The PDK used here is ASAP7 with modified .lib files: the timing, capacitance and power values were changed, while the .lef, .gds and wire RC files are unchanged. All results below are for the modified .lib, and differ from what the original PDK gives.

$ cat src/rtl/uart_rx_fifo_if.sv
// uart_rx_fifo_if: CPU-side memory-mapped port of the buffered UART receiver.
//   load  : CPU write strobe for this address slot, 1 clk wide
//   in    : CPU write data (outM); bit 15 selects flush (1) or pop (0)
//   out   : {empty, overrun, ferr, perr, 4'b0, head[7:0]} returned as inM
//   avail : ~empty, for LED/debug use
// master = CPU / memory mux side, slave = receiver side.
interface uart_rx_fifo_if;
  logic        load;
  logic [15:0] in;
  logic [15:0] out;
  logic        avail;

  modport master (output load, output in, input out, input avail);
  modport slave  (input load, input in, output out, output avail);
endinterface

$ cat src/rtl/uart_rx_fifo.sv
// uart_rx_fifo: buffered UART receiver for the Hack memory-mapped I/O space.
// Deserialises 8-bit frames from rx into a DEPTH-entry FIFO and exposes the head
// byte plus sticky status flags to the CPU.
// Ports:
//   clk   : system clock, all state on rising edge
//   rstn  : asynchronous active-low reset
//   rx    : UART line, idle high, asynchronous to clk
//   bus   : uart_rx_fifo_if.slave (load, in, out, avail)
// Parameters: CLK_HZ, BAUD (CLKS_PER_BIT = CLK_HZ/BAUD), DEPTH (power of 2, 2..64).
// Build option: define UART_RX_PARITY_EN for 8E1 frames with a parity state and
// perr flag; otherwise frames are 8N1 and out[12] is constant 0.
module uart_rx_fifo #(
  parameter int unsigned CLK_HZ = 33333333,
  parameter int unsigned BAUD   = 115200,
  parameter int unsigned DEPTH  = 16
) (
  input  logic           clk,
  input  logic           rstn,
  input  logic           rx,
  uart_rx_fifo_if.slave  bus
);

  localparam int unsigned CLKS_PER_BIT = CLK_HZ / BAUD;
  localparam int unsigned CNT_W        = $clog2(CLKS_PER_BIT);
  localparam int unsigned ADDR_W       = $clog2(DEPTH);
  localparam int unsigned PTR_W        = ADDR_W + 1;
  localparam logic [CNT_W-1:0] CNT_HALF = CNT_W'(CLKS_PER_BIT / 2);
  localparam logic [CNT_W-1:0] CNT_FULL = CNT_W'(CLKS_PER_BIT - 1);

  typedef enum logic [2:0] {
    IDLE   = 3'd0,
    START  = 3'd1,
    DATA   = 3'd2,
`ifdef UART_RX_PARITY_EN
    PARITY = 3'd3,
`endif
    STOP   = 3'd4
  } rxState_t;

  // Line synchroniser plus one delayed copy for start-edge detection
  logic rxMeta, rxS, rxPrev;

  always_ff @(posedge clk or negedge rstn) begin
    if (!rstn) begin
      rxMeta <= 1'b1;
      rxS    <= 1'b1;
      rxPrev <= 1'b1;
    end else begin
      rxMeta <= rx;
      rxS    <= rxMeta;
      rxPrev <= rxS;
    end
  end

  rxState_t         state, stateNext;
  logic [CNT_W-1:0] cnt, cntNext;
  logic [2:0]       bitIdx, bitIdxNext;
  logic [7:0]       shiftReg, shiftNext;
  logic             cntZero;
  logic             pushReq;
  logic             ferrSet;
  logic             perrSet;
`ifdef UART_RX_PARITY_EN
  logic             parityBad, parityBadNext;
`endif

  assign cntZero = (cnt == '0);

  // Receiver state register
  always_ff @(posedge clk or negedge rstn) begin
    if (!rstn) begin
      state     <= IDLE;
      cnt       <= '0;
      bitIdx    <= '0;
      shiftReg  <= '0;
`ifdef UART_RX_PARITY_EN
      parityBad <= 1'b0;
`endif
    end else begin
      state     <= stateNext;
      cnt       <= cntNext;
      bitIdx    <= bitIdxNext;
      shiftReg  <= shiftNext;
`ifdef UART_RX_PARITY_EN
      parityBad <= parityBadNext;
`endif
    end
  end

  // Receiver next-state: every sample point sits at cnt==0, mid-bit
  always_comb begin
    stateNext     = state;
    cntNext       = cnt;
    bitIdxNext    = bitIdx;
    shiftNext     = shiftReg;
    pushReq       = 1'b0;
    ferrSet       = 1'b0;
    perrSet       = 1'b0;
`ifdef UART_RX_PARITY_EN
    parityBadNext = parityBad;
`endif
    case (state)
      IDLE: begin
        if (rxPrev && !rxS) begin
          stateNext = START;
          cntNext   = CNT_HALF;
        end
      end
      START: begin
        if (!cntZero) begin
          cntNext = cnt - CNT_W'(1);
        end else if (!rxS) begin
          stateNext  = DATA;
          cntNext    = CNT_FULL;
          bitIdxNext = '0;
        end else begin
          // Start bit no longer low at mid-bit: treat as glitch
          stateNext = IDLE;
        end
      end
      DATA: begin
        if (!cntZero) begin
          cntNext = cnt - CNT_W'(1);
        end else begin
          shiftNext = {rxS, shiftReg[7:1]};
          cntNext   = CNT_FULL;
          if (bitIdx == 3'd7) begin
`ifdef UART_RX_PARITY_EN
            stateNext = PARITY;
`else
            stateNext = STOP;
`endif
          end else begin
            bitIdxNext = bitIdx + 3'd1;
          end
        end
      end
`ifdef UART_RX_PARITY_EN
      PARITY: begin
        if (!cntZero) begin
          cntNext = cnt - CNT_W'(1);
        end else begin
          // Even parity: the parity bit must equal the XOR of the data bits
          parityBadNext = (rxS != (^shiftReg));
          perrSet       = (rxS != (^shiftReg));
          cntNext       = CNT_FULL;
          stateNext     = STOP;
        end
      end
`endif
      STOP: begin
        if (!cntZero) begin
          cntNext = cnt - CNT_W'(1);
        end else begin
          stateNext = IDLE;
          if (rxS) begin
`ifdef UART_RX_PARITY_EN
            pushReq = !parityBad;
`else
            pushReq = 1'b1;
`endif
          end else begin
            ferrSet = 1'b1;
          end
        end
      end
      default: stateNext = IDLE;
    endcase
  end

  // FIFO storage and CPU access
  logic [7:0]       mem [DEPTH];
  logic [PTR_W-1:0] wp, rp;
  logic             overrun, ferr, perr;
  logic             empty, full;
  logic             flush, doPop, pushOk, doWrite, dropFull;
  logic [7:0]       head;
  logic             unusedIn;

  assign empty    = (wp == rp);
  assign full     = (wp[PTR_W-1] != rp[PTR_W-1]) && (wp[ADDR_W-1:0] == rp[ADDR_W-1:0]);
  assign flush    = bus.load && bus.in[15];
  assign doPop    = bus.load && !bus.in[15] && !empty;
  assign pushOk   = pushReq && !flush;
  // A pop in the same cycle frees the slot, so a push into a full FIFO still lands
  assign doWrite  = pushOk && (!full || doPop);
  assign dropFull = pushOk && full && !doPop;
  assign unusedIn = ^bus.in[14:0];

  always_ff @(posedge clk) begin
    if (doWrite) mem[wp[ADDR_W-1:0]] <= shiftReg;
  end

  // Pointers and sticky flags; flush takes priority over any same-cycle update
  always_ff @(posedge clk or negedge rstn) begin
    if (!rstn) begin
      wp      <= '0;
      rp      <= '0;
      overrun <= 1'b0;
      ferr    <= 1'b0;
    end else begin
      if (doWrite) wp <= wp + PTR_W'(1);
      if (flush) begin
        rp      <= wp;
        overrun <= 1'b0;
        ferr    <= 1'b0;
      end else begin
        if (doPop)    rp      <= rp + PTR_W'(1);
        if (dropFull) overrun <= 1'b1;
        if (ferrSet)  ferr    <= 1'b1;
      end
    end
  end

`ifdef UART_RX_PARITY_EN
  always_ff @(posedge clk or negedge rstn) begin
    if (!rstn)        perr <= 1'b0;
    else if (flush)   perr <= 1'b0;
    else if (perrSet) perr <= 1'b1;
  end
`else
  logic unusedPerrSet;
  assign unusedPerrSet = perrSet;
  assign perr          = 1'b0;
`endif

  assign head      = empty ? 8'h00 : mem[rp[ADDR_W-1:0]];
  assign bus.out   = {empty, overrun, ferr, perr, 4'b0000, head};
  assign bus.avail = !empty;

endmodule

$ cat src/flat_wrapper.sv
// flat-port wrapper written by rule: the top's interface ports become plain ports
module uart_rx_fifo_flat 
#(
  parameter int unsigned CLK_HZ = 33333333,
  parameter int unsigned BAUD   = 115200,
  parameter int unsigned DEPTH  = 16
)
  (clk, rstn, rx, bus_load, bus_in, bus_out, bus_avail);
  uart_rx_fifo_if bus_i ();
  input  logic clk;
  input  logic rstn;
  input  logic rx;
  input wire logic [$bits(bus_i.load)-1:0] bus_load;
  input wire logic [$bits(bus_i.in)-1:0] bus_in;
  output wire logic [$bits(bus_i.out)-1:0] bus_out;
  output wire logic [$bits(bus_i.avail)-1:0] bus_avail;
  assign bus_i.load = bus_load;
  assign bus_i.in = bus_in;
  assign bus_out = bus_i.out;
  assign bus_avail = bus_i.avail;
  uart_rx_fifo #(.CLK_HZ(CLK_HZ), .BAUD(BAUD), .DEPTH(DEPTH)) u_core (.clk(clk), .rstn(rstn), .rx(rx), .bus(bus_i));
endmodule
$ cat config.mk
export PLATFORM = asap7
export DESIGN_NAME = uart_rx_fifo_flat
export DESIGN_NICKNAME = d
export VERILOG_FILES = /design/src/rtl/uart_rx_fifo_if.sv /design/src/rtl/uart_rx_fifo.sv /design/src/flat_wrapper.sv
export SDC_FILE = /design/constraint.sdc
export NUM_CORES = 1
export LEC_CHECK = 0
export BUFFER_PORTS_ARGS = -buffer_cell BUFx2_ASAP7_75t_R
export CAP_MARGIN = 25
export CORE_MARGIN = 1.2
export CORE_UTILIZATION = 55
export CORNER = TC
export DETAILED_ROUTE_END_ITERATION = 8
export PLACE_DENSITY = 0.74
export SLEW_MARGIN = 20
export SYNTH_ARGS = -nofsm -noshare
export SYNTH_HDL_FRONTEND = slang
export SYNTH_SLANG_ARGS = --single-unit
export TC_NLDM_LIB_FILES = /design/modified/asap7sc7p5t_AO_RVT_TT_nldm_211120.lib /design/modified/asap7sc7p5t_INVBUF_RVT_TT_nldm_220122.lib /design/modified/asap7sc7p5t_OA_RVT_TT_nldm_211120.lib /design/modified/asap7sc7p5t_SIMPLE_RVT_TT_nldm_211120.lib /design/modified/asap7sc7p5t_SEQ_RVT_TT_nldm_220123.lib
$ cat constraint.sdc
# times in ps, capacitances in fF
create_clock -name clk -period 380 [get_ports clk]
set_input_delay 0 -clock clk [delete_from_list [all_inputs] [get_ports clk]]
set_output_delay 0 -clock clk [all_outputs]
set_load 5 [all_outputs]
$ cat asap7_excerpts/config.mk
# Excerpt of asap7/config.mk
# The design's config.mk overrides what is set with ?=.
export DONT_USE_CELLS          = *x1p*_ASAP7* *xp*_ASAP7*
export DONT_USE_CELLS          += SDF* ICG*
export PLACE_DENSITY ?= 0.60
export MIN_ROUTING_LAYER       ?= M2
export MIN_CLK_ROUTING_LAYER   ?= M4
export MAX_ROUTING_LAYER       ?= M7
$ cat asap7_excerpts/tech.lef
# Excerpt of asap7/lef/asap7_tech_1x_201209.lef
LAYER M2
  TYPE ROUTING ;
  DIRECTION HORIZONTAL ;
  WIDTH 0.018 ;
  PITCH 0.045 0.036 ;
END M2
LAYER M3
  TYPE ROUTING ;
  DIRECTION VERTICAL ;
  PITCH 0.036 ;
  WIDTH 0.018 ;
END M3
LAYER M4
  TYPE ROUTING ;
  DIRECTION HORIZONTAL ;
  PITCH 0.048 ;
  WIDTH 0.024 ;
END M4
LAYER M5
  TYPE ROUTING ;
  DIRECTION VERTICAL ;
  PITCH 0.048 ;
  WIDTH 0.024 ;
END M5
LAYER M6
  TYPE ROUTING ;
  DIRECTION HORIZONTAL ;
  PITCH 0.064 ;
  WIDTH 0.032 ;
END M6
LAYER M7
  TYPE ROUTING ;
  DIRECTION VERTICAL ;
  PITCH 0.064 ;
  WIDTH 0.032 ;
  TYPE ROUTING ;
  DIRECTION VERTICAL ;
END M7
# Excerpt of asap7/lef/asap7sc7p5t_28_R_1x_220121a.lef
SITE asap7sc7p5t
  CLASS CORE ;
  SIZE 0.054 BY 0.270 ;
END asap7sc7p5t
$ cat asap7_excerpts/setRC.tcl
# Excerpt of asap7/setRC.tcl
# kohm/um and fF/um, for estimates until the routed wires are extracted.
set_layer_rc -layer M2 -resistance 4.62311E-02 -capacitance 1.84542E-01
set_layer_rc -layer M3 -resistance 3.63251E-02 -capacitance 1.53955E-01
set_layer_rc -layer M4 -resistance 2.03083E-02 -capacitance 1.89434E-01
set_layer_rc -layer M5 -resistance 1.93005E-02 -capacitance 1.71593E-01
set_layer_rc -layer M6 -resistance 1.18619E-02 -capacitance 1.76146E-01
set_layer_rc -layer M7 -resistance 1.25311E-02 -capacitance 1.47030E-01
set_wire_rc -signal -resistance 3.23151E-02 -capacitance 1.73323E-01
set_wire_rc -clock -resistance 5.13971E-02 -capacitance 1.44549E-01
$ cat asap7_excerpts/modified/cells.lib
/* modified .lib: these are not the original PDK's values */
/* Excerpt of the modified library that the flow read. Cells: for some kinds of gate, the type with
   the most instances after synthesis of run 1. It also covers part of the worst setup path after
   synthesis of run 1. Delay tables are given for some arcs of that path, cut to the rows and
   columns near its slews and loads. Further tables are examples, with their first few index points
   only. All files have the units and conditions of the first. Everything else is left out. */
/* /design/modified/asap7sc7p5t_AO_RVT_TT_nldm_211120.lib (modified) */
library (asap7sc7p5t_AO_RVT_TT_nldm_211120) {
  delay_model : table_lookup;
  capacitive_load_unit (1,ff);
  leakage_power_unit : "1pW";
  time_unit : "1ps";
  voltage_unit : "1V";
  nom_voltage : 0.7;
  lu_table_template (delay_template_7x7_x1) {
    variable_1 : input_net_transition;
    variable_2 : total_output_net_capacitance;
  }
  power_lut_template (power_template_7x7_x1) {
    variable_1 : input_transition_time;
    variable_2 : total_output_net_capacitance;
  }
  cell (AOI21x1_ASAP7_75t_R) {
    area : 0.11664;
    leakage_power () {
      value : 184.091;
    }
    pin (Y) {
      direction : output;
      function : "(!A1 * !B) + (!A2 * !B)";
      timing () {
        related_pin : "A1";
        timing_sense : negative_unate;
        timing_type : combinational;
        cell_rise (delay_template_7x7_x1) {
          index_1 ("5, 10, 20");
          index_2 ("0.36, 0.72, 1.44");
          values ( \
            "6.99039, 8.29768, 10.8096", \
            "8.0574, 9.35229, 11.8793", \
            "9.64945, 11.2083, 14.0164" \
          );
        }
      }
      internal_power () {
        related_pin : "B";
        when : "(!A1 * !A2)";
        rise_power (power_template_7x7_x1) {
          index_1 ("5, 10");
          index_2 ("0.36, 0.72");
          values ( \
            "0.344974, 0.350341", \
            "0.33716, 0.343837" \
          );
        }
      }
    }
    pin (A1) {
      direction : input;
      capacitance : 1.40178;
      rise_capacitance : 1.38453;
      fall_capacitance : 1.40178;
    }
    pin (A2) {
      direction : input;
      capacitance : 1.21374;
      rise_capacitance : 1.21374;
      fall_capacitance : 1.21271;
    }
    pin (B) {
      direction : input;
      capacitance : 1.42931;
      rise_capacitance : 1.42931;
      fall_capacitance : 1.42682;
    }
  }
}
/* /design/modified/asap7sc7p5t_INVBUF_RVT_TT_nldm_220122.lib (modified) */
library (asap7sc7p5t_INVBUF_RVT_TT_nldm_211120) {
  lu_table_template (delay_template_7x7_x1) {
    variable_1 : input_net_transition;
    variable_2 : total_output_net_capacitance;
  }
  cell (BUFx2_ASAP7_75t_R) {
    area : 0.0729;
    leakage_power () {
      value : 120.055;
    }
    pin (Y) {
      direction : output;
      function : "A";
      timing () {
        related_pin : "A";
        timing_sense : positive_unate;
        timing_type : combinational;
        cell_fall (delay_template_7x7_x1) {
          index_1 ("10, 20, 40");
          index_2 ("2.88, 5.76, 11.52");
          values ( \
            "26.4762, 32.4764, 43.5102", \
            "30.5738, 36.4977, 47.6477", \
            "38.1006, 44.1245, 55.2027" \
          );
        }
      }
    }
    pin (A) {
      direction : input;
      capacitance : 0.534279;
      rise_capacitance : 0.534279;
      fall_capacitance : 0.53423;
    }
  }
  cell (INVx1_ASAP7_75t_R) {
    area : 0.04374;
    leakage_power () {
      value : 90.0395;
    }
    pin (Y) {
      direction : output;
      function : "!A";
      timing () {
        related_pin : "A";
        timing_sense : negative_unate;
        timing_type : combinational;
        cell_rise (delay_template_7x7_x1) {
          index_1 ("5, 10, 20");
          index_2 ("0.72, 1.44, 2.88");
          values ( \
            "5.80201, 8.26665, 13.0834", \
            "7.30746, 9.75736, 14.5428", \
            "9.73829, 12.8256, 17.7783" \
          );
        }
      }
    }
    pin (A) {
      direction : input;
      capacitance : 0.644725;
      rise_capacitance : 0.644725;
      fall_capacitance : 0.644433;
    }
  }
}
/* /design/modified/asap7sc7p5t_OA_RVT_TT_nldm_211120.lib (modified) */
library (asap7sc7p5t_OA_RVT_TT_nldm_211120) {
  lu_table_template (delay_template_7x7_x1) {
    variable_1 : input_net_transition;
    variable_2 : total_output_net_capacitance;
  }
  power_lut_template (power_template_7x7_x1) {
    variable_1 : input_transition_time;
    variable_2 : total_output_net_capacitance;
  }
  cell (OA21x2_ASAP7_75t_R) {
    area : 0.10206;
    leakage_power () {
      value : 158.262;
    }
    pin (Y) {
      direction : output;
      function : "(A1 * B) + (A2 * B)";
      timing () {
        related_pin : "A2";
        timing_sense : positive_unate;
        timing_type : combinational;
        cell_rise (delay_template_7x7_x1) {
          index_1 ("40, 80, 160");
          index_2 ("1.44, 2.88");
          values ( \
            "32.59, 36.6112", \
            "40.1484, 44.2003", \
            "50.2882, 54.5655" \
          );
        }
      }
      internal_power () {
        related_pin : "B";
        when : "(!A1 * A2)";
        rise_power (power_template_7x7_x1) {
          index_1 ("5, 10, 20");
          index_2 ("1.44, 2.88");
          values ( \
            "0.243717, 0.255495", \
            "0.238522, 0.249944", \
            "0.23265, 0.237938" \
          );
        }
      }
    }
    pin (A1) {
      direction : input;
      capacitance : 0.665621;
      rise_capacitance : 0.656574;
      fall_capacitance : 0.665621;
    }
    pin (A2) {
      direction : input;
      capacitance : 0.701869;
      rise_capacitance : 0.700709;
      fall_capacitance : 0.701869;
    }
    pin (B) {
      direction : input;
      capacitance : 0.687185;
      rise_capacitance : 0.687185;
      fall_capacitance : 0.678133;
    }
  }
}
/* /design/modified/asap7sc7p5t_SIMPLE_RVT_TT_nldm_211120.lib (modified) */
library (asap7sc7p5t_SIMPLE_RVT_TT_nldm_211120) {
  lu_table_template (delay_template_7x7_x1) {
    variable_1 : input_net_transition;
    variable_2 : total_output_net_capacitance;
  }
  cell (AND3x1_ASAP7_75t_R) {
    area : 0.08748;
    leakage_power () {
      value : 139.049;
    }
    pin (Y) {
      direction : output;
      function : "(A * B * C)";
      timing () {
        related_pin : "A";
        timing_sense : positive_unate;
        timing_type : combinational;
        cell_rise (delay_template_7x7_x1) {
          index_1 ("5, 10");
          index_2 ("0.72, 1.44, 2.88");
          values ( \
            "14.8942, 17.4662, 21.8649", \
            "15.7753, 18.3795, 22.7276" \
          );
        }
      }
    }
    pin (A) {
      direction : input;
      capacitance : 0.666423;
      rise_capacitance : 0.665685;
      fall_capacitance : 0.666423;
    }
    pin (B) {
      direction : input;
      capacitance : 0.624907;
      rise_capacitance : 0.624907;
      fall_capacitance : 0.611444;
    }
    pin (C) {
      direction : input;
      capacitance : 0.624088;
      rise_capacitance : 0.624088;
      fall_capacitance : 0.609383;
    }
  }
  cell (NAND2x1_ASAP7_75t_R) {
    area : 0.08748;
    leakage_power () {
      value : 104.921;
    }
    pin (Y) {
      direction : output;
      function : "(!A) + (!B)";
      timing () {
        related_pin : "A";
        timing_sense : negative_unate;
        timing_type : combinational;
        cell_rise (delay_template_7x7_x1) {
          index_1 ("20, 40, 80");
          index_2 ("2.88, 5.76");
          values ( \
            "29.9975, 43.9903", \
            "39.2171, 53.3404", \
            "53.6216, 71.1832" \
          );
        }
      }
      timing () {
        related_pin : "B";
        timing_sense : negative_unate;
        timing_type : combinational;
        cell_rise (delay_template_7x7_x1) {
          index_1 ("20, 40, 80");
          index_2 ("5.76, 11.52, 23.04");
          values ( \
            "41.6635, 69.6459, 125.012", \
            "51.0158, 78.8142, 134.532", \
            "68.1766, 96.8545, 152.049" \
          );
        }
      }
    }
    pin (A) {
      direction : input;
      capacitance : 1.0595;
      rise_capacitance : 1.0595;
      fall_capacitance : 1.02075;
    }
    pin (B) {
      direction : input;
      capacitance : 1.05965;
      rise_capacitance : 1.05806;
      fall_capacitance : 1.05965;
    }
  }
  cell (NOR2x1_ASAP7_75t_R) {
    area : 0.08748;
    leakage_power () {
      value : 80.4215;
    }
    pin (Y) {
      direction : output;
      function : "(!A * !B)";
      timing () {
        related_pin : "B";
        timing_sense : negative_unate;
        timing_type : combinational;
        cell_fall (delay_template_7x7_x1) {
          index_1 ("20, 40, 80, 160");
          index_2 ("1.44, 2.88");
          values ( \
            "18.2459, 24.4364", \
            "24.0765, 32.2313", \
            "31.9314, 43.1784", \
            "42.8672, 58.1688" \
          );
        }
      }
    }
    pin (A) {
      direction : input;
      capacitance : 1.42193;
      rise_capacitance : 1.36852;
      fall_capacitance : 1.42193;
    }
    pin (B) {
      direction : input;
      capacitance : 1.4444;
      rise_capacitance : 1.4444;
      fall_capacitance : 1.44089;
    }
  }
  cell (OR3x1_ASAP7_75t_R) {
    area : 0.08748;
    leakage_power () {
      value : 136.325;
    }
    pin (Y) {
      direction : output;
      function : "(A) + (B) + (C)";
      timing () {
        related_pin : "A";
        timing_sense : positive_unate;
        timing_type : combinational;
        cell_rise (delay_template_7x7_x1) {
          index_1 ("5, 10, 20");
          index_2 ("0.72, 1.44, 2.88");
          values ( \
            "14.9013, 18.3288, 24.8424", \
            "16.778, 20.1991, 26.723", \
            "19.998, 23.4274, 29.9584" \
          );
        }
      }
    }
    pin (A) {
      direction : input;
      capacitance : 0.727556;
      rise_capacitance : 0.727556;
      fall_capacitance : 0.724977;
    }
    pin (B) {
      direction : input;
      capacitance : 0.680266;
      rise_capacitance : 0.666344;
      fall_capacitance : 0.680266;
    }
    pin (C) {
      direction : input;
      capacitance : 0.680618;
      rise_capacitance : 0.665397;
      fall_capacitance : 0.680618;
    }
  }
  cell (TIEHIx1_ASAP7_75t_R) {
    area : 0.04374;
    leakage_power () {
      value : 0.84176;
    }
    pin (H) {
      direction : output;
      function : "1";
    }
  }
  cell (XNOR2x2_ASAP7_75t_R) {
    area : 0.16038;
    leakage_power () {
      value : 236.537;
    }
    pin (Y) {
      direction : output;
      function : "(A * B) + (!A * !B)";
      timing () {
        related_pin : "A";
        timing_sense : positive_unate;
        timing_type : combinational;
        when : "B";
        cell_rise (delay_template_7x7_x1) {
          index_1 ("5, 10");
          index_2 ("1.44, 2.88, 5.76");
          values ( \
            "14.3002, 16.7136, 20.8581", \
            "15.0542, 17.4673, 21.6126" \
          );
        }
      }
    }
    pin (A) {
      direction : input;
      capacitance : 1.32281;
      rise_capacitance : 1.31701;
      fall_capacitance : 1.32281;
    }
    pin (B) {
      direction : input;
      capacitance : 1.27887;
      rise_capacitance : 1.27887;
      fall_capacitance : 1.13665;
    }
  }
}
/* /design/modified/asap7sc7p5t_SEQ_RVT_TT_nldm_220123.lib (modified) */
library (asap7sc7p5t_SEQ_RVT_TT_nldm_220123) {
  lu_table_template (delay_template_7x7) {
    variable_1 : input_net_transition;
    variable_2 : total_output_net_capacitance;
  }
  power_lut_template (passive_power_template_7x1) {
    variable_1 : input_transition_time;
  }
  cell (DFFASRHQNx1_ASAP7_75t_R) {
    area : 0.37908;
    pin (QN) {
      direction : output;
      function : "IQN";
      timing () {
        related_pin : "CLK";
        timing_sense : non_unate;
        timing_type : rising_edge;
        cell_fall (delay_template_7x7) {
          index_1 ("5, 10, 20");
          index_2 ("0.72, 1.44, 2.88");
          values ( \
            "48.6542, 54.0637, 62.511", \
            "50.2459, 55.6678, 64.1192", \
            "53.3682, 58.7917, 67.2448" \
          );
        }
      }
    }
    pin (CLK) {
      direction : input;
      capacitance : 0.694349;
      rise_capacitance : 0.694349;
      fall_capacitance : 0.691644;
    }
    pin (D) {
      direction : input;
      capacitance : 0.842519;
      rise_capacitance : 0.842519;
      fall_capacitance : 0.838132;
    }
    pin (RESETN) {
      direction : input;
      capacitance : 1.10968;
      rise_capacitance : 1.10968;
      fall_capacitance : 1.10599;
    }
    pin (SETN) {
      direction : input;
      capacitance : 1.61918;
      rise_capacitance : 1.61586;
      fall_capacitance : 1.61918;
    }
    ff (IQN,IQNN) {
      clear : "!SETN";
      clocked_on : "CLK";
      next_state : "!D";
      preset : "!RESETN";
    }
  }
  cell (DFFHQNx1_ASAP7_75t_R) {
    area : 0.2916;
    leakage_power () {
      value : 211.358;
    }
    pin (QN) {
      direction : output;
      function : "IQN";
    }
    pin (CLK) {
      direction : input;
      capacitance : 0.712104;
      rise_capacitance : 0.711701;
      fall_capacitance : 0.712104;
      internal_power () {
        when : "(!D * !QN)";
        fall_power (passive_power_template_7x1) {
          index_1 ("5, 10, 20");
          values ( \
            "0.694343, 0.69019, 0.683052" \
          );
        }
      }
    }
    pin (D) {
      direction : input;
      capacitance : 0.838233;
      rise_capacitance : 0.838233;
      fall_capacitance : 0.833559;
    }
    ff (IQN,IQNN) {
      clocked_on : "CLK";
      next_state : "!D";
    }
  }
}
The following results are with the modified .lib, not the original.
* Yosys cells after proc, flatten, opt, wreduce, memory -nomap -nowiden
Memory sizes are Yosys's and may differ from the RTL's.
Cells that the tools add are included.
** Operators by class
- $add $sub $neg :: 4
- Eq/ne operators :: 16
- Muxes and demuxes :: 33
- Reduce and logical (&&, ||, !) cells :: 27
** Operators by type and width (number)
- two-way mux 9 bit :: 5
- one-hot mux 9 bit (4 select lines) :: 1
- two-way mux 3 bit :: 9
- two-way mux 1 bit :: 12
- one-hot mux 3 bit (4 select lines) :: 1
- adder 5 x 1 -> 5 bit, second input constant :: 2
- two-way mux 5 bit :: 2
- != test 2 x 1 -> 1 bit, second input constant :: 5
- AND reduction 5 bit :: 2
- logical AND 1 bit :: 9
- zero test 9 bit :: 1
- subtractor 9 x 1 -> 9 bit, second input constant :: 1
- two-way mux 8 bit :: 1
- nonzero test 2 bit :: 4
- == test 3 bit, second input constant :: 2
- zero test 1 bit :: 6
- != test 2 bit, second input constant :: 3
- one-hot mux 3 bit (2 select lines) :: 1
- == test 5 bit :: 1
- == test 4 bit :: 1
- AND reduction 4 bit :: 1
- nonzero test 4 bit :: 1
- adder 3 x 1 -> 3 bit, second input constant :: 1
- == test 3 x 1 -> 1 bit, second input constant :: 1
- 7 further kinds :: 7
** Word-level totals
- Bits in registers :: 38
- Memory bits (writable) :: 128
- Input port bits :: 20
- Output and inout port bits :: 17
- Memories :: 1
** Memories
- u_core.mem :: depth 16, width 8, read ports 1, clocked after memory_dff 0, write ports 1, line uart_rx_fifo.sv:172 : logic [7:0] mem [DEPTH];

* Longest topological paths before layout
Gate-level depths: netlist of run 1.
- Depth in word-level cells :: 8
- Depth in mapped cells :: 9

* Worst setup path after synthesis of run 1
Ideal clock, no wire load.
- Path type :: register to register
- Start point :: register u_core.state[2]
- End point :: register u_core.shiftReg[4]
- Library setup time :: 21.3 ps
- Arrival :: 285.6 ps
- Required time :: 358.7 ps
- Slack :: 73.1 ps
- Stages on the path, launching flop included :: 6
- Buffers on the path :: 1
- Period minus slack after synthesis :: 306.9 ps
- Path through :: DFFASRHQNx1 BUFx2 NAND2x1 NOR2x1 NAND2x1 OA21x2
** On the way
- Word-level cells in the longest chain between the ends :: 2
** Ends and longest elaborated chain
- start: declaration :: line uart_rx_fifo.sv:55 : rxState_t state, stateNext;
- start signal: assignment :: line uart_rx_fifo.sv:80 : state <= stateNext;
- == test 3 x 2 -> 1 bit :: line uart_rx_fifo.sv:102 : case (state)
- AND reduction 2 bit (no source line)
- end signal: assignment :: line uart_rx_fifo.sv:83 : shiftReg <= shiftNext;
- end: declaration :: line uart_rx_fifo.sv:58 : logic [7:0] shiftReg, shiftNext;
Every way passes these cells.
A chain may end at the register's enable or synchronous reset.

* Final worst setup path of run 1
- Start point :: register u_core.rp[0]
- End point :: output port bus_out[2]
** On the way
- Word-level cells in the longest chain between the ends :: 2
** Ends and longest elaborated chain
- start: declaration :: line uart_rx_fifo.sv:173 : logic [PTR_W-1:0] wp, rp;
- start signal: assignment :: line uart_rx_fifo.sv:204 : rp <= wp;
- start signal: assignment :: line uart_rx_fifo.sv:208 : if (doPop) rp <= rp + PTR_W'(1);
- memory read (16 x 8 bit) / == test 5 bit (equally long branches)
- two-way mux 8 bit * :: line uart_rx_fifo.sv:227 : assign head = empty ? 8'h00 : mem[rp[ADDR_W-1:0]];
- end: declaration :: line flat_wrapper.sv:15 : output wire logic [$bits(bus_i.out)-1:0] bus_out;
Every way passes the cells marked *; elsewhere a longest branch is shown, timed or not.

* Cells and area after synthesis of run 1, for the excerpt's cell types
** Cells by type
- OA21x2 :: number 135, area 13.778 um2
- AOI21x1 :: number 134, area 15.630 um2
- DFFHQNx1 :: number 128, area 37.325 um2
- INVx1 :: number 95, area 4.155 um2
- NAND2x1 :: number 92, area 8.048 um2
- BUFx2 :: number 72, area 5.249 um2
- AND3x1 :: number 57, area 4.986 um2
- OR3x1 :: number 52, area 4.549 um2
- DFFASRHQNx1 :: number 38, area 14.405 um2
- NOR2x1 :: number 14, area 1.225 um2
- XNOR2x2 :: number 9, area 1.443 um2
- TIEHIx1 :: number 1, area 0.044 um2
- types not in the excerpt (25) :: number 154, area 18.006 um2
- all cells :: number 981, area 128.843 um2

* Worst setup path after synthesis of run 1, arc by arc
Ideal clock, no wire load.
** Start of the path
- Path type :: register to register
- Clock arrival at the launching flip-flop :: 0.0 ps
** Arcs
- DFFASRHQNx1 :: pins CLK -> QN, edges rise -> fall, slew at the input 0.0 ps, load 1.91 fF, arc delay 55.2 ps
- BUFx2 :: pins A -> Y, edges fall -> fall, slew at the input 29.0 ps, load 9.17 fF, arc delay 46.5 ps
- NAND2x1 :: pins A -> Y, edges fall -> rise, slew at the input 39.9 ps, load 3.46 fF, arc delay 42.0 ps
- NOR2x1 :: pins B -> Y, edges rise -> fall, slew at the input 51.1 ps, load 1.59 fF, arc delay 27.2 ps
- NAND2x1 :: pins B -> Y, edges fall -> rise, slew at the input 30.0 ps, load 10.80 fF, arc delay 70.7 ps
- OA21x2 :: pins A2 -> Y, edges rise -> rise, slew at the input 123.5 ps, load 0.84 fF, arc delay 43.9 ps
** At the end point
- Arrival :: 285.6 ps
- Required time :: 358.7 ps
- Slack :: 73.1 ps

The following results are with the modified .lib, not the original.
==> results of run 1 <==
-- layout by cell type (no fill, tap or decap), types with 14 or more instances in the layout --
master and n:
OA21x2 135, AOI21x1 134, DFFHQNx1 128, INVx1 93, NAND2x1 90, OA211x2 66
AND3x1 57, OR3x1 52, DFFASRHQNx1 38, TIEHIx1 38, BUFx2 30, BUFx3 23
BUFx6f 20, BUFx10 16, NOR2x1 14
-- synthesized netlist by cell type, drive strengths merged --
library cell,count,area (um2)
OA21,135,13.8
AOI21,134,15.6
DFFHQN,128,37.3
BUF,96,7.99
INV,95,4.16
NAND2,93,8.19
OA211,66,7.70
AND3,57,4.99
OR3,52,4.55
DFFASRHQN,38,14.4
NOR2,14,1.22
AND2,11,1.02
AO21,10,0.875
AO32,10,1.17
XNOR2,9,1.44
AND5,4,0.467
OR4,4,0.408
AND4,3,0.306
AOI211,3,0.525
OAI22,3,0.437
AO211,2,0.467
AO22,2,0.262
NOR3,2,0.321
OAI21,2,0.233
XOR2,2,0.321
AOI22,1,0.146
NAND3,1,0.160
OA222,1,0.175
OR2,1,0.0875
TIEHI,1,0.0437
TIELO,1,0.0437
-- worst register-to-register path: stages (launching register included) --
cell	delay (ps)
DFFASRHQNx1	67
BUFx6f	31
BUFx12f	24
BUFx3	22
XNOR2x2	18
AND4x1	32
AO211x2	56
BUFx6f	59
OR3x1	28
OA21x2	24
-- registers in the layout (all words and copies together), names as in the netlist, 3 cells and up --
signal and cells:
u_core.state 3, u_core.mem 128, u_core.shiftReg 8, u_core.rp 5, u_core.bitIdx 3, u_core.cnt 9
u_core.wp 5
-- routing by layer --
metal	share of wire	vias to the layer above	routed length, um	global-route usage
M7	0	-	0	0
M6	0	0	0	0
M5	0.0090	0	25	0.0151
M4	0.11	27	309	0.0231
M3	0.51	580	1430	0.220
M2	0.37	5181	1030	0.261
M1	-	3418	-	-
-- repair_timing --
action | 4_1_cts | 5_1_grt
endpoints found under the setup margin | 8 | 57
gates resized for setup | 52 | 13
cloned | 9 | 0
pin swaps | 3 | 3
hold endpoints to repair | 32 | 1
hold buffers | 21 | 1
setup buffers | 7 | 0
-- cell type report --
class / count / area share
Tap cell: 112 / 0.0230
Clock inverter: 11 / 0.0145
Multi-Input combinational cell: 622 / 0.458
Sequential cell: 166 / 0.365
Tie cell: 43 / 0.0133
Clock buffer: 20 / 0.0288
Timing Repair Buffer: 83 / 0.0679
Inverter: 95 / 0.0296
-- power by group --
group          switching (uW)  leakage (uW)  total [uW]  internal [uW]
Sequential               61.7        0.0305         688            626
Combinational             312         0.108         611            300
Clock                     278       0.00817         566            289
-- logic make-up after synthesis --
logic type | after synthesis
AOI/OAI and AO/OA | 369
xor gates and xnor gates | 11
buffers and inverters | 191
DFF | 166
other | 2
and+or+nand+nor | 242
-- path summary, 6_finish.rpt --
| path | start | end | slack (ps) | cells past startpoint |
|---|---|---|---|---|
| max in group asynchronous | rstn | u_core.rxPrev$_DFF_PN1_ | 287 | 5 |
| worst max-delay path | u_core.rp[0]$_DFFE_PN0P_ | bus_out[2] | -26 | 8 |
| min in group clk | bus_load | u_core.rp[2]$_DFFE_PN0P_ | 13 | 6 |
| worst min register to register | u_core.rxMeta$_DFF_PN1_ | u_core.rxS$_DFF_PN1_ | 42 | 1 |
| worst min-delay path | rstn | u_core.rp[0]$_DFFE_PN0P_ | 0.6 | 6 |
| worst max register to register | u_core.rp[0]$_DFFE_PN0P_ | u_core.mem[1][5]$_DFFE_PP_ | 0.2 | 9 |
-- per-stage QoR --
stage / utilization / instances
2_1_floorplan: - / 1022
3_3_place_gp: 0.565 / 1083
3_5_place_dp: 0.565 / 1083
4_1_cts: 0.614 / 1151
5_1_grt: 0.616 / 1152
6_report: 0.616 / 1152
==> flow_summary.json, run 1 <==
{
  "status": "complete, but fails checks",
  "violations": "setup timing",
  "insertion_delay_ps": 104,
  "max_stage_delay_ps": 67,
  "yosysSeqAreaShare": 0.401,
  "post_dp_cell_area_um2": 130,
  "synth_fa_ha_area_frac": 0,
  "finalCriticalPeriod_ps": 406,
  "drt_iter0_drc": 195,
  "fin_tns_setup_ps": -179,
  "tritoncts": "built",
  "finalCritPeriodShare": 1.07,
  "clkSinkCount": 166,
  "row_count": 56,
  "ios": 37,
  "grt_pass1_vias": 8054,
  "fp.dieW_um": 17.7,
  "cp_cell_sequence": "BUFx6f, BUFx6f, BUFx12f, OA211x2, OR3x1, AND3x1, OA21x2, BUFx4f",
  "p_leak_uw": 0.147,
  "place_ws_ps": 37.6,
  "max_freq_mhz": 2460,
  "synth_compound_area_frac": 0.321,
  "synth_comb_area_leader": "compound AO/OA/AOI/OAI gates",
  "fillerInstances": 1185,
  "cp_max_fo": 14,
  "grt_usage": 0.107,
  "worstMarginPinSlew_ps": 178,
  "fin_nets": 1048,
  "end_kind": "output port",
  "skew_ps": 9.95,
  "hold_violations": 0,
  "synth.distinct_cells": 37,
  "gp_congestion": 0.578,
  "syn_area_um2": 129,
  "drive_above_1_share": 0.333,
  "setup_violations": 8,
  "cp_top_family": "buffers and inverters",
  "grt-ovfl-total": 0,
  "grt_max_degree": 38,
  "power_density_mw_per_mm2": 13200,
  "dieArea_um2": 313,
  "seq_area_um2": 51.7,
  "rsz0062_at_grt": "true",
  "avgSynthCellArea_um2": 0.131,
  "crit_arrival_ps": 406,
  "clk_path_buf_depth": 2,
  "critical_path_buf_inv_count": 4,
  "ir_drop_uv": 4700,
  "cts_root_buf": "BUFx4",
  "area.growth.synth_to_final_pct": 10.1,
  "portBuffers": 16,
  "final_max_slew_viol_count": 0,
  "grt_pass1_wl_um": 4340,
  "fin_ws_ps": -25.7,
  "hpwl_um": 1820,
  "critPathKind": "reg2out",
  "drtPass1Iterations": 4,
  "die_height_um": 17.7,
  "drc_errors": 0,
  "vias": 9206,
  "synth_simple_gate_area_frac": 0.169,
  "coreArea_um2": 230,
  "netlist_instances": 981,
  "ys_ff_latch": 166,
  "drt_wl_total_um": 2790,
  "routedWlPerCell_um": 2.42,
  "critPathSlowestCell": "DFFASRHQNx1",
  "holdWs_ps": 0.645,
  "cap_violations": 0,
  "start_kind": "flip-flop",
  "viasPerCell": 7.99,
  "yosys_warnings": 1,
  "final_area_um2": 142,
  "multi_input_area_um2": 65.0,
  "cts_made_buffers": 17,
  "power_uw": 1870,
  "diodes": 0,
  "relSlewSlack": 0.443,
  "worstPathRequired_ps": 380,
  "start_util": 0.560,
  "drtAntennaViolNets": 0,
  "htree_levels": 4,
  "synth_xor_area_frac": 0.0137,
  "hold_class": "in2async",
  "clkSlewWorstSetupHoldPaths_ps": 24,
  "cp_common_cell": "BUFx6f"
}
Note: power is estimated with default switching activity, not from simulation.
==> run 2: changes to the inputs <==
- clock period: 380 -> 445 ps (I/O delays scaled with it)
The following results are with the modified .lib, not the original.
==> flow_summary.json, run 2 (same netlist as run 1, synthesis figures left out) <==
{
  "status": "complete, but fails checks",
  "violations": "hold timing",
  "power_density_mw_per_mm2": 11200,
  "critPathKind": "reg2out",
  "area.growth.synth_to_final_pct": 8.18,
  "grt_max_degree": 106,
  "ios": 37,
  "drt_wl_total_um": 2650,
  "layout_commonest_cell": "OA21x2",
  "layout_common_cells": "135 x OA21x2, 134 x AOI21x1, 128 x DFFHQNx1",
  "grt_pass1_vias": 7852,
  "p_seq_frac": 0.374,
  "dieArea_um2": 313,
  "start_util": 0.560,
  "clk_path_buf_depth": 2,
  "cp_max_fo": 53,
  "p_comb_frac": 0.307,
  "cts_made_buffers": 17,
  "skew_ps": 9.00,
  "r2r_start": "u_core.cnt[0]$_DFFE_PN0P_",
  "final_max_slew_viol_count": 0,
  "worstRegToRegCells": 6,
  "setup_violations": 0,
  "finalCritPeriodShare": 0.977,
  "worstMarginPinSlew_ps": 221,
  "wl_m4_um": 260,
  "intPower_uw": 992,
  "grt_usage": 0.0989,
  "largest_reg_flops": 128,
  "ir_drop_uv": 4130,
  "cts_root_buf": "BUFx4",
  "holdWs_ps": -1.69,
  "r2r_slack_ps": 73,
  "critPathSlowestCell": "DFFASRHQNx1",
  "clkSlewWorstSetupHoldPaths_ps": 27,
  "drive_above_1_share": 0.319,
  "routedWlPerCell_um": 2.33,
  "m3WireLength_um": 1360,
  "drc_errors": 0,
  "insertion_delay_ps": 103,
  "drtPass1Iterations": 3,
  "hold_violations": 4,
  "crit_arrival_ps": 435,
  "clkSinkCount": 166,
  "drtAntennaViolNets": 0,
  "p_sw_uw": 567,
  "coreArea_um2": 230,
  "diodes": 0,
  "fin_nets": 1030,
  "grt-ovfl-total": 0,
  "p_leak_uw": 0.142,
  "max_freq_mhz": 2300,
  "hold_class": "in2async",
  "portBuffers": 16,
  "tritoncts": "built",
  "relSlewSlack": 0.309,
  "htree_levels": 4,
  "fin_tns_setup_ps": 0,
  "m2_length_um": 1000,
  "end_kind": "output port",
  "finalCriticalPeriod_ps": 435,
  "cp_cell_sequence": "BUFx24, NAND2x1, OA211x2, OR3x1, AND3x1, OA21x2, BUFx2",
  "worstPathRequired_ps": 445,
  "power.switching_fraction": 0.364,
  "drt_iter0_drc": 204,
  "max_stage_delay_ps": 77,
  "r2r-end": "u_core.mem[11][5]$_DFFE_PP_",
  "viasPerCell": 7.88,
  "grt_pass1_wl_um": 4040,
  "die_height_um": 17.7,
  "cap_violations": 0,
  "row_count": 56,
  "start_kind": "flip-flop",
  "utilization": 0.605,
  "pwr-share-clk": 0.319,
  "hpwl_um": 1740,
  "gp_congestion": 0.565,
  "fp.dieW_um": 17.7,
  "vias": 8948
}
[run 2: cell types whose count changed in the layout (fill, tap and decap cells not counted), moves of 3 or more]
cell,previous run,this run
BUFx2,30,37
BUFx6f,20,4
CKINVDCx9p33,0,3
BUFx12f,9,0
[run 2: final cells by class]
class,instances,area [um2]
Timing Repair Buffer,65,5.99
Clock inverter,14,3.76
Fill cell,1220,90.9
Tie cell,43,1.88
Inverter,95,4.18
Sequential cell,166,51.7
Multi-Input combinational cell,622,64.9
Tap cell,112,3.27
Clock buffer,18,3.69
[run 2: repair_timing]
| action | in CTS | in global routing |
|---|---|---|
| cloned | 0 | 1 |
| hold endpoints to repair | 29 | 3 |
| setup buffers | 0 | 4 |
| resized for setup | 3 | 9 |
| endpoints found under the setup margin | 8 | 8 |
| hold buffers | 19 | 2 |
[run 2: worst max-delay path: cells and delay by family, from the launching register on]
kind,cells,cell delay [ps]
and+or+nand+nor,3,73
DFF,1,77
buffers and inverters,2,79
AOI/OAI and AO/OA,2,72
[run 2: power by group through the flow]
| stage | Clock [uW] | Combinational [uW] | Sequential (uW) |
|---|---|---|---|
| CTS | 495 | 463 | 585 |
| detailed placement | 0 | 460 | 605 |
| global placement | 0 | 458 | 605 |
| finish | 497 | 478 | 584 |
| global route | 511 | 495 | 586 |
| floorplan | 0 | 443 | 570 |
[run 2: worst max-delay path by stage]
stage	startpoint	depth (start not counted)	slack (ps)	endpoint
floorplan	u_core.state[2]$_DFFE_PN0P_	5	138	u_core.shiftReg[4]$_DFFE_PN0P_
global route	u_core.rp[0]$_DFFE_PN0P_	7	-0.7	bus_out[2]
global placement	u_core.rp[1]$_DFFE_PN0P_	6	78	bus_out[5]
detailed placement	u_core.rp[1]$_DFFE_PN0P_	6	77	bus_out[1]
CTS	u_core.rp[0]$_DFFE_PN0P_	7	4	bus_out[1]
finish	u_core.rp[0]$_DFFE_PN0P_	7	10	bus_out[1]
[run 2: per-stage QoR]
stage | worst slack, ps | hold WS [ps] | area [um2] | total power, uW | std cells
6_report | 10.3 | -1.69 | 139 | 1560 | 1135
5_1_grt | -0.696 | 0.354 | 139 | 1590 | 1135
4_1_cts | 3.95 | 0.187 | 138 | 1540 | 1128
3_5_place_dp | 76.5 | 10.2 | 129 | 1060 | 1077
3_3_place_gp | 78.5 | 10.2 | 129 | 1060 | 1077
2_1_floorplan | 138 | -24.8 | 131 | 1010 | 1022
[run 2: routing by layer]
layer | part of all wire | up-vias | global-route usage
M1 | - | 3383 | -
M2 | 0.38 | 5043 | 0.236
M3 | 0.51 | 489 | 0.205
M4 | 0.098 | 33 | 0.0250
M5 | 0.0094 | 0 | 0.0142
M6 | 0 | 0 | 0
M7 | 0 | - | 0
